### src/rtl/mips_pkg.sv
// rtl/mips_pkg.sv - shared MIPS datapath constants, opcodes and fetch-state type
package mips_pkg;

  localparam logic [31:0] RESET_PC  = 32'h0000_0000;
  localparam logic [31:0] NOP_INSTR = 32'h0000_0000;  // sll $0,$0,0

  localparam logic [5:0] OP_RTYPE = 6'b000000;
  localparam logic [5:0] OP_LW    = 6'b100011;
  localparam logic [5:0] OP_SW    = 6'b101011;
  localparam logic [5:0] OP_BEQ   = 6'b000100;

  typedef enum logic [1:0] {
    BOOT  = 2'd0,
    RUN   = 2'd1,
    FLUSH = 2'd2
  } fetchState_e;

endpackage

### src/rtl/if_id_reg.sv
// rtl/if_id_reg.sv - pipeline stage register with hold and bubble-inject controls
module if_id_reg
  import mips_pkg::*;
#(
  parameter int unsigned WIDTH = 32
) (
  input  logic             clk,
  input  logic             rst,
  input  logic             hold,
  input  logic             flush,
  input  logic [WIDTH-1:0] instrIn,
  input  logic [WIDTH-1:0] pc4In,
  output logic [WIDTH-1:0] instr,
  output logic [WIDTH-1:0] pc4,
  output logic             valid
);

  // Reset and flush both leave a bubble; flush overrides hold.
  always_ff @(posedge clk) begin
    if (rst || flush) begin
      instr <= WIDTH'(NOP_INSTR);
      pc4   <= '0;
      valid <= 1'b0;
    end else if (!hold) begin
      instr <= instrIn;
      pc4   <= pc4In;
      valid <= 1'b1;
    end
  end

endmodule

### src/rtl/instruction_fetch.sv
// rtl/instruction_fetch.sv - PC, fetch FSM, fetch counter and IF/ID register
module instruction_fetch
  import mips_pkg::*;
(
  input  logic        clk,
  input  logic        rst,
  input  logic        stall,
  input  logic        branch_taken,
  input  logic [31:0] branch_target,
  output logic [31:0] imem_addr,
  input  logic [31:0] imem_rdata,
  output logic [31:0] if_id_instr,
  output logic [31:0] if_id_pc4,
  output logic        if_id_valid,
  output logic [5:0]  op,
  output logic [31:0] fetch_count,
  output logic        misalign_err
);

  fetchState_e state;
  fetchState_e stateNext;
  logic [31:0] pc;
  logic [31:0] pcPlus4;
  logic [31:0] fetchCount;
  logic        misalignErr;
  logic        advance;
  logic        flush;

  assign pcPlus4 = pc + 32'd4;

  // A branch always wins over stall; otherwise a non-stalled edge advances.
  always_comb begin
    stateNext = state;
    advance   = 1'b0;
    flush     = 1'b0;
    if (branch_taken) begin
      flush     = 1'b1;
      stateNext = FLUSH;
    end else if (!stall) begin
      advance   = 1'b1;
      stateNext = RUN;
    end
  end

  always_ff @(posedge clk) begin
    if (rst) begin
      state <= BOOT;
    end else begin
      state <= stateNext;
    end
  end

  always_ff @(posedge clk) begin
    if (rst) begin
      pc <= RESET_PC;
    end else if (flush) begin
      pc <= {branch_target[31:2], 2'b00};
    end else if (advance) begin
      pc <= pcPlus4;
    end
  end

  always_ff @(posedge clk) begin
    if (rst) begin
      fetchCount <= '0;
    end else if (advance) begin
      fetchCount <= fetchCount + 32'd1;
    end
  end

  always_ff @(posedge clk) begin
    if (rst) begin
      misalignErr <= 1'b0;
    end else if (flush && (branch_target[1:0] != 2'b00)) begin
      misalignErr <= 1'b1;
    end
  end

  if_id_reg #(.WIDTH(32)) ifIdReg (
    .clk     (clk),
    .rst     (rst),
    .hold    (!advance),
    .flush   (flush),
    .instrIn (imem_rdata),
    .pc4In   (pcPlus4),
    .instr   (if_id_instr),
    .pc4     (if_id_pc4),
    .valid   (if_id_valid)
  );

  assign imem_addr    = pc;
  assign op           = if_id_instr[31:26];
  assign fetch_count  = fetchCount;
  assign misalign_err = misalignErr;

endmodule

### config.mk
export PLATFORM = asap7
export DESIGN_NAME = instruction_fetch
export DESIGN_NICKNAME = d
export VERILOG_FILES = /design/src/rtl/mips_pkg.sv /design/src/rtl/if_id_reg.sv /design/src/rtl/instruction_fetch.sv
export SDC_FILE = /design/constraint.sdc
export NUM_CORES = 1
export LEC_CHECK = 0
export ABC_CLOCK_PERIOD_IN_PS = 320
export BUFFER_PORTS_ARGS = -buffer_cell BUFx2_ASAP7_75t_R
export CAP_MARGIN = 5
export CORE_ASPECT_RATIO = 1.1
export CORE_MARGIN = 0.75
export CORE_UTILIZATION = 55
export CORNER = BC
export CTS_BUF_LIST = BUFx4_ASAP7_75t_R
export CTS_CLUSTER_SIZE = 16
export DETAILED_ROUTE_END_ITERATION = 6
export GPL_TIMING_DRIVEN = 0
export PLACE_DENSITY = 0.94
export SYNTH_ARGS = -nofsm -noshare
export SYNTH_HDL_FRONTEND = slang
export SYNTH_HIERARCHICAL = 1
export SYNTH_MINIMUM_KEEP_SIZE = 0
export SYNTH_SLANG_ARGS = --single-unit
export TNS_END_PERCENT = 20
### constraint.sdc
# times in ps, capacitances in fF
create_clock -name clk -period 320 [get_ports clk]
set_clock_uncertainty 20 [all_clocks]
set_input_delay 64 -clock clk [delete_from_list [all_inputs] [get_ports clk]]
set_output_delay 64 -clock clk [all_outputs]
set_load 2 [all_outputs]
==> results of run 1 <==
[worst max-delay path, stage by stage (launching register included)]
cell and delay [ps]:
DFFHQNx1 41, BUFx6f 18, OR4x2 37, OR3x2 36
BUFx6f 21, NOR3x1 20, AND2x2 20, XNOR2x2 24
OR2x2 15, OA211x2 26
[power by group through the flow]
stage / logic (W) / clock network (W) / registers (W)
after global placement: 0.000204 / 0 / 0.000663
after CTS: 0.000207 / 0.000394 / 0.000643
after floorplan: 0.000148 / 0 / 0.000662
final: 0.000207 / 0.000393 / 0.000643
after global routing: 0.000216 / 0.000415 / 0.000643
after detailed placement: 0.000206 / 0 / 0.000664
[stage by stage]
stage	setup slack (ps)	util	instance area, sq um
global route	28.3	0.686	115
detailed placement	29.6	0.669	113
global placement	30.0	0.669	113
finish	32.4	0.686	115
floorplan	45.1	-	95.1
CTS	36.1	0.686	115
[cell families after synthesis]
group,share of synthesized area
xor+xnor,0.0490
flops,0.393
simple gates,0.242
compound gates,0.200
buf+inv,0.116
other cells,0.000460
[final timing paths]
path | start | to | slack, ps | depth (start not counted)
setup / recovery | imem_addr[2] | ifIdReg/pc4[20] | 32 | 9
hold reg to reg | fetch_count[17] | fetch_count[17] | 20 | 1
hold / removal | branch_target[15] | imem_addr[15] | 5 | 3
setup reg to reg | imem_addr[2] | ifIdReg/pc4[20] | 32 | 9
[synth_stat cells]
cell type	count
AND2x2	20
AND3x1	27
AND4x1	1
AND5x1	2
AO21x1	17
AO221x1	4
AO32x1	5
AOI211x1	2
AOI21x1	9
AOI221x1	2
AOI22x1	1
BUFx2	41
BUFx3	5
BUFx6f	11
DFFHQNx1	128
INVx1	136
NAND2x1	16
NOR2x1	17
NOR3x1	3
OA211x2	79
OA21x2	22
OA31x2	1
OAI21x1	23
OR2x2	80
OR2x4	5
OR3x1	35
OR3x2	3
OR3x4	1
OR4x1	21
OR4x2	9
OR5x1	8
TIELOx1	1
XNOR2x2	28
XOR2x2	1
[per-layer routing]
metal  global-route usage  part of all wire  wire length (um)  up-vias
M3                  0.252              0.47              1030      620
M5                 0.0397             0.041                89        0
M2                  0.263              0.34               736     3927
M7                      0                 0                 0        -
M4                 0.0576              0.15               317      120
M6                      0                 0                 0        0
M1                      -                 -                 -     2980
[flip-flops by register name (all words and copies together), names as in the netlist]
name,cells
fetch_count,32
ifIdReg/instr,32
ifIdReg/pc4,32
imem_addr,30
ifIdReg/valid,1
misalign_err,1
[layout make-up]
cell class                      instances  area (sq um)
Fill cell                             892          52.9
Multi-Input combinational cell        442          46.6
Clock inverter                         11         0.846
Buffer                                 57          5.03
Tie cell                                4         0.175
Timing Repair Buffer                  201          14.7
Sequential cell                       128          37.3
Inverter                              136          5.95
Tap cell                              100          2.92
Clock buffer                           19          1.94
[cells in the final DEF (no fill, tap or decap), types with 16 or more instances in the layout]
| master | netlist | final |
|---|---|---|
| OAI21x1 | 23 | 23 |
| XNOR2x2 | 28 | 28 |
| OR4x1 | 21 | 21 |
| AND2x2 | 20 | 20 |
| AND3x1 | 27 | 27 |
| BUFx2 | 41 | 242 |
| OR3x1 | 35 | 35 |
| OA211x2 | 79 | 79 |
| INVx1 | 136 | 136 |
| BUFx4 | 0 | 19 |
| DFFHQNx1 | 128 | 128 |
| OA21x2 | 22 | 22 |
| NOR2x1 | 17 | 17 |
| OR2x2 | 80 | 80 |
| NAND2x1 | 16 | 16 |
| AO21x1 | 17 | 17 |
[timing repair]
action,4_1_cts,5_1_grt
gates resized for setup,0,0
hold buffers,1,0
endpoints found under the hold margin,1,0
==> impl_metrics.yaml, run 1 <==
run_status:
  status: "finished clean"
floorplan:
  rows: 50
  core_sq_um: 168
  start_util: 0.564
  io_pins: 204
  die_h_um: 15.3
  dieArea_sq_um: 214
  die_x_um: 14.0
placed_design:
  place_inst: 1067
  dp_hpwl_um: 1690
  io_buffers: 200
  place_congestion: 0.620
cts:
  cts_buffers: 17
  clk_pin_slew_worst_paths_ps: 16
  clock_sinks: 128
  clock_path_buffers: 2
  htreeDepth: 4
  root_buffer: "BUFx4"
  clk_latency_ps: 57
  cts_setup_buffers: 0
  cts_tree: "done"
route:
  routedWlPerCell_um: 1.98
  dr.pass1.iters: 4
  vias: 7647
  ant_nets: 0
  wl_um: 2170
  drcViolationCount: 0
  drtIter0Drc: 213
  viasPerCell: 6.96
sta:
  hold_violations: 0
  worst_hold_slack_ps: 4.86
  max_freq_mhz: 3480
  maxSlewViolCount: 0
  fin_crit_sh: 0.899
  setup_viol: 0
  finalCriticalPeriod_ps: 288
  setup_tns_ps: 0
  slew_headroom: 0.811
  tightest_slew_ps: 60.6
  rsz0062_at_grt: "no"
global_route:
  grt_pass1_vias: 7051
  grt_overflow_total: 0
  grt_pass1_wl_um: 3380
  grt_use_total: 0.125
  grt_max_degree: 17
pwr:
  swShare: 0.280
  p_switching_w: 0.000348
  ir_drop_mv: 2.90
  internal_power_w: 0.000895
  seqPwrFrac: 0.517
  p_total_w: 0.00124
  power_frac_comb: 0.167
  clkPwrFrac: 0.316
  power_density_mw_per_mm2: 10800
  p_leak_nw: 77.8
final_layout:
  layoutNonFillerInstCount: 1098
  drive_above_1_share: 0.538
  area_growth_pct: 21.6
  n_antenna_cell: 0
  fin_nets: 1055
yosys:
  synth_area_sq_um: 95.0
  synth_cells: 764
  ys_ff_latch: 128
  synth_area_per_cell_sq_um: 0.124
  synth_top_area_share: 0.393
  synth.area.top_cells: "DFFHQNx1 39%, OA211x2 9.7%, OR2x2 7.4%"
  yosys_warnings: 33
  yosysTopAreaCell: "DFFHQNx1"
  yosysSeqAreaShare: 0.393
  yosysUniqueCellTypes: 34
setup_path:
  critical_path_class: "flop to flop"
  end_kind: "flop"
  required_ps: 352
  cp-start-kind: "flop"
  crit_fanout: 10
  arrival_ps: 319
min_path:
  min_path_type: "input port to flop"
job:
  max_cap_viol_count: 0
Power figures use the tool's default switching activity.
==> inputs of run 2 (changes only) <==
- RECOVER_POWER: default -> 50
==> run 2 against run 1 <==
  * Count of clock-buffer cells in the layout is the same
  * Combinational power is essentially flat
  * Worst hold slack gained 0.40 ps
  * Critical path type unchanged
==> impl_metrics.yaml, run 2 (synthesized netlist as in run 1, its figures left out) <==
run_status:
  status: "finished clean"
cts:
  cts_setup_buffers: 0
  cts_resized: 0
  cts_buffers: 17
  hold_buffers: 1
  clock_path_buffers: 2
  htreeDepth: 4
  clock_sinks: 128
  clk_pin_slew_worst_paths_ps: 17
  cts_tree: "done"
  clk_latency_ps: 56
  root_buffer: "BUFx4"
setup_path:
  crit_fanout: 10
  arrival_ps: 329
  cp-start-kind: "flop"
  slowest_delay_ps: 41
  critical_path_class: "flop to flop"
  crit_chain: "BUFx2 > OR4x1 > OR3x2 > BUFx6f > NOR3x1 > AND2x2 > XNOR2x2 > OR2x2 > OA211x2"
  crit_slowest_cell: "OR4x1"
  end_kind: "flop"
  required_ps: 352
final_layout:
  seq_area_sq_um: 37.3
  fin_nets: 1055
  area_growth_pct: 21.0
  final_common_cell: "BUFx2"
  n_fill_cell: 900
  multi_input_area_sq_um: 46.6
  layout_common_cells: "250 x BUFx2, 136 x INVx1, 128 x DFFHQNx1"
  drive_above_1_share: 0.536
  n_antenna_cell: 0
min_path:
  min_path_type: "input port to flop"
floorplan:
  core_sq_um: 168
  rows: 50
  start_util: 0.564
  io_pins: 204
  die_x_um: 14.0
  die_h_um: 15.3
  dieArea_sq_um: 214
global_route:
  grt_max_degree: 17
  grt_use_total: 0.125
  grt_pass1_vias: 7051
  grt_overflow_total: 0
  grt_pass1_wl_um: 3380
sta:
  setup_ws_ps: 23.5
  max_freq_mhz: 3370
  tightest_slew_ps: 62.5
  setup_viol: 0
  fin_crit_sh: 0.926
  rsz0062_at_grt: "no"
  maxSlewViolCount: 0
  finalCriticalPeriod_ps: 296
  setup_tns_ps: 0
  slew_headroom: 0.805
  hold_violations: 0
route:
  drcViolationCount: 0
  drtIter0Drc: 213
  vias: 7703
  ant_nets: 0
  dr.pass1.iters: 4
  routedWlPerCell_um: 1.98
  wl_um: 2180
  viasPerCell: 7.02
placed_design:
  place_ws_ps: 29.6
  place_congestion: 0.620
  dp_hpwl_um: 1690
  io_buffers: 200
pwr:
  ir_drop_mv: 2.90
  p_total_w: 0.00124
  power_density_mw_per_mm2: 10800
  p_leak_nw: 76.7
job:
  max_cap_viol_count: 0
-- run 2: changes by cell type in the layout (fill, tap and decap cells not counted) --
cell,delta
BUFx3,-1
OR4x1,+1
BUFx2,+8
OR4x2,-1
OR3x1,+1
OR3x2,-1
BUFx6f,-7
-- run 2: worst max-delay path, delay by kind of cell, from the launching register on --
kind | cells | cell delay, ps
compound gates | 1 | 26
buf+inv | 2 | 44
xor+xnor | 1 | 24
flops | 1 | 38
simple gates | 5 | 137
-- run 2: layer usage --
metal  track usage  wire length (um)  part of all wire
M2           0.263               734              0.34
M3           0.252              1030              0.47
M4          0.0576               322              0.15
M5          0.0397                91             0.042
M6               0                 0                 0
M7               0                 0                 0
-- run 2: worst paths after layout --
path | start | to | slack [ps] | cells past startpoint
hold reg to reg | fetch_count[17] | fetch_count[17] | 20 | 1
setup / recovery | imem_addr[2] | ifIdReg/pc4[20] | 24 | 9
hold / removal | branch_target[15] | imem_addr[15] | 5 | 3
setup reg to reg | imem_addr[2] | ifIdReg/pc4[20] | 24 | 9
-- run 2: power by group --
group / internal, W / total (W) / switching, W
sequential: 0.000625 / 0.000642 / 0.0000168
clock: 0.000158 / 0.000394 / 0.000236
combinational: 0.000109 / 0.000205 / 0.0000956
total: 0.000893 / 0.00124 / 0.000348
-- run 2: area by class of cell --
class	count	share of cell area
multi-input combinational	442	0.406
sequential	128	0.325
timing repair buffer	201	0.128
inverter	136	0.0518
buffer	57	0.0392
tap	100	0.0254
clock buffer	19	0.0169
clock inverter	11	0.00736
tie	4	0.00152
-- run 2: stage by stage --
step,instances,area [sq um],hold slack (ps),utilization
after floorplan,767,95.1,17.6,-
after global placement,1067,113,19.5,0.669
after detailed placement,1067,113,19.3,0.669
after CTS,1098,115,3.56,0.686
after global routing,1098,115,2.17,0.682
final,1098,115,5.26,0.682
==> inputs of run 3 (changes only) <==
- CAP_MARGIN: 5 -> default
- CORE_UTILIZATION: 55 -> 35
- PLACE_DENSITY: 0.94 -> 0.69
- SYNTH_HIERARCHICAL: 1 -> default
- SYNTH_MINIMUM_KEEP_SIZE: 0 -> default
==> run 3 against run 2 <==
  * Global-route usage is 3.5 points lower
  * Power is 4.6% lower
  * Flip-flop and latch count fell by 2
  * Sequential power down 2%
  * Final cell count decreased by 2.3%
  * Clock power is 3% lower
  * Maximum frequency increased by 20%
  * Worst hold slack lost 1.1 ps
  * Count of clock-buffer cells in the layout up 1
  * Sequential share of layout area up 1.5 points
  * Combinational power shrank 14%
  * First-iteration DRC count fell by 31%
  * Critical path type unchanged
  * Largest cell class unchanged
==> impl_metrics.yaml, run 3 <==
route:
  drcViolationCount: 0
  vias: 7219
  dr.pass1.iters: 4
  wl_um: 2250
  routedWlPerCell_um: 2.10
  viasPerCell: 6.73
  ant_nets: 0
  drtIter0Drc: 147
setup_path:
  crit_fanout: 8
  critical_path_class: "flop to flop"
  cp-start-kind: "flop"
  required_ps: 352
  crit_cells: 6
  reg2regPathDepth: 6
  crit_slowest_cell: "DFFHQNx1"
  arrival_ps: 280
  rr_startpoint: "imem_addr[20]"
  cp_num_buf_inv: 1
  r2r_slack_ps: 73
  end_kind: "flop"
  critPathTopFamily: "simple AND/OR/NAND/NOR gates"
  critical_path.startpoint: "imem_addr[20]"
  slowest_delay_ps: 52
  crit_chain: "OR5x1 > OR5x1 > OR4x1 > BUFx3 > OA211x2 > OR3x1"
  critPathMostFrequentCell: "OR5x1"
sta:
  maxSlewViolCount: 0
  finalCriticalPeriod_ps: 247
  setup_tns_ps: 0
  max_freq_mhz: 4040
  fin_crit_sh: 0.773
  hold_violations: 0
  rsz0062_at_grt: "no"
  tightest_slew_ps: 64.2
  setup_viol: 0
  worst_hold_slack_ps: 4.14
  slew_headroom: 0.799
pwr:
  ir_drop_mv: 2.69
  swShare: 0.272
  clkPwrFrac: 0.322
  p_leak_nw: 69.4
  power_frac_comb: 0.149
  p_switching_w: 0.000322
  internal_power_w: 0.000862
  seqPwrFrac: 0.530
  power_density_mw_per_mm2: 11000
final_layout:
  layout_common_cells: "251 x BUFx2, 129 x INVx1, 126 x DFFHQNx1"
  n_antenna_cell: 0
  fin_nets: 1008
  final_common_cell: "BUFx2"
  drive_above_1_share: 0.468
  area_growth_pct: 23.9
  fin_util: 0.437
cts:
  cts_buffers: 17
  cts_tree: "done"
  root_buffer: "BUFx4"
  htreeDepth: 4
  clock_sinks: 126
  cts_resized: 0
  clock_path_buffers: 2
  clk_pin_slew_worst_paths_ps: 17
  clk_latency_ps: 55
run_status:
  status: "finished clean"
floorplan:
  core_sq_um: 247
  die_x_um: 16.6
  start_util: 0.353
  io_pins: 204
  rows: 61
  dieArea_sq_um: 299
  die_h_um: 18.1
yosys:
  synth_area_per_cell_sq_um: 0.121
  yosysSeqAreaShare: 0.421
  synth_cells: 719
  yosysUniqueCellTypes: 30
  synth_adder_area_share: 0
  synth_ff_type: "DFFHQNx1"
  synth.area.top_cells: "DFFHQNx1 42%, INVx1 6.5%, OA211x2 5.9%"
  synth-simple-area-share: 0.261
  yosysMostFrequentCell: "INVx1"
  synth_compound_area_frac: 0.179
  synth_top_area_share: 0.421
  yosys_warnings: 1
  synth_comb_area_leader: "simple AND/OR/NAND/NOR gates"
  yosysTopAreaCell: "DFFHQNx1"
  synth_xor_area_frac: 0.0276
  synth.top_cells.by_count: "129 x INVx1, 126 x DFFHQNx1, 51 x OR2x2"
  ys_ff_latch: 126
  synth_area_sq_um: 87.3
  synthArstFlopShare: 0
global_route:
  grt_pass1_wl_um: 3410
  grt_overflow_total: 0
  grt_use_total: 0.0902
  grt_pass1_vias: 6626
  grt_max_degree: 17
job:
  max_cap_viol_count: 0
placed_design:
  io_buffers: 198
  place_congestion: 0.549
  dp_hpwl_um: 1720
min_path:
  hold_depth: 3
  min_path_type: "input port to flop"
  hp-start: "branch_target[5]"
[run 3: cell count changes in the layout (fill, tap and decap cells not counted), sizes merged, moves of 8 or more]
cell   delta
OA211    -35
OR2      -34
NAND2    +21
AND3     +20
AO32     +19
AO21     +17
XNOR2    -13
AND2     +11
OAI21    -11
NOR2      -9
INV       -8
[run 3: kinds of logic (layout without fill, tap and decap cells)]
group | after synthesis | after routing
AND/OR/NAND/NOR | 251 | 251
buffers and inverters | 183 | 412
AO/OA/AOI/OAI | 143 | 143
flip-flops | 126 | 126
XOR/XNOR | 15 | 15
other | 1 | 4
[run 3: worst paths after layout]
check / to
setup / recovery: ifIdReg.pc4[31]
hold / removal: imem_addr[5]
hold reg to reg: fetch_count[28]
setup reg to reg: ifIdReg.pc4[31]
[run 3: routing by layer]
metal  GRT usage  routed length, um
M2         0.199                863
M3         0.173               1030
M4        0.0425                269
M5        0.0279                 90
M6             0                  0
M7             0                  0
[run 3: stage by stage]
step	area (sq um)	total power [W]	setup WS [ps]	instances
global placement	105	0.000823	29.4	1042
finish	108	0.00118	72.6	1073
detailed placement	105	0.000824	29.0	1042
global route	108	0.00122	65.0	1073
floorplan	87.4	0.000765	60.5	722
CTS	108	0.00119	74.1	1072
[run 3: repair_timing]
item / CTS / global route
endpoints found under the hold margin: 0 / 1
setup buffers: 0 / 0
hold buffers: 0 / 1
[run 3: power groups by stage]
stage	sequential [W]	clock, W	combinational (W)
4_1_cts	0.000627	0.000384	0.000177
3_3_place_gp	0.000648	0	0.000175
2_1_floorplan	0.000646	0	0.000118
5_1_grt	0.000628	0.000404	0.000184
6_report	0.000627	0.000381	0.000176
3_5_place_dp	0.000648	0	0.000176
[run 3: layout make-up]
class | instances | area [sq um]
flip-flops and latches | 126 | 36.7
fillers | 1320 | 139
multi-input cells | 409 | 40.8
inverters | 129 | 5.64
repair buffers | 199 | 14.5
tie cells | 4 | 0.175
clock buffers | 20 | 2.04
plain buffers | 54 | 4.02
well taps | 122 | 3.56
clock inverters | 10 | 0.642
[run 3: worst min-delay path, stage by stage]
cell     delay [ps]
BUFx2            11
NAND2x1           7
AOI21x1           7
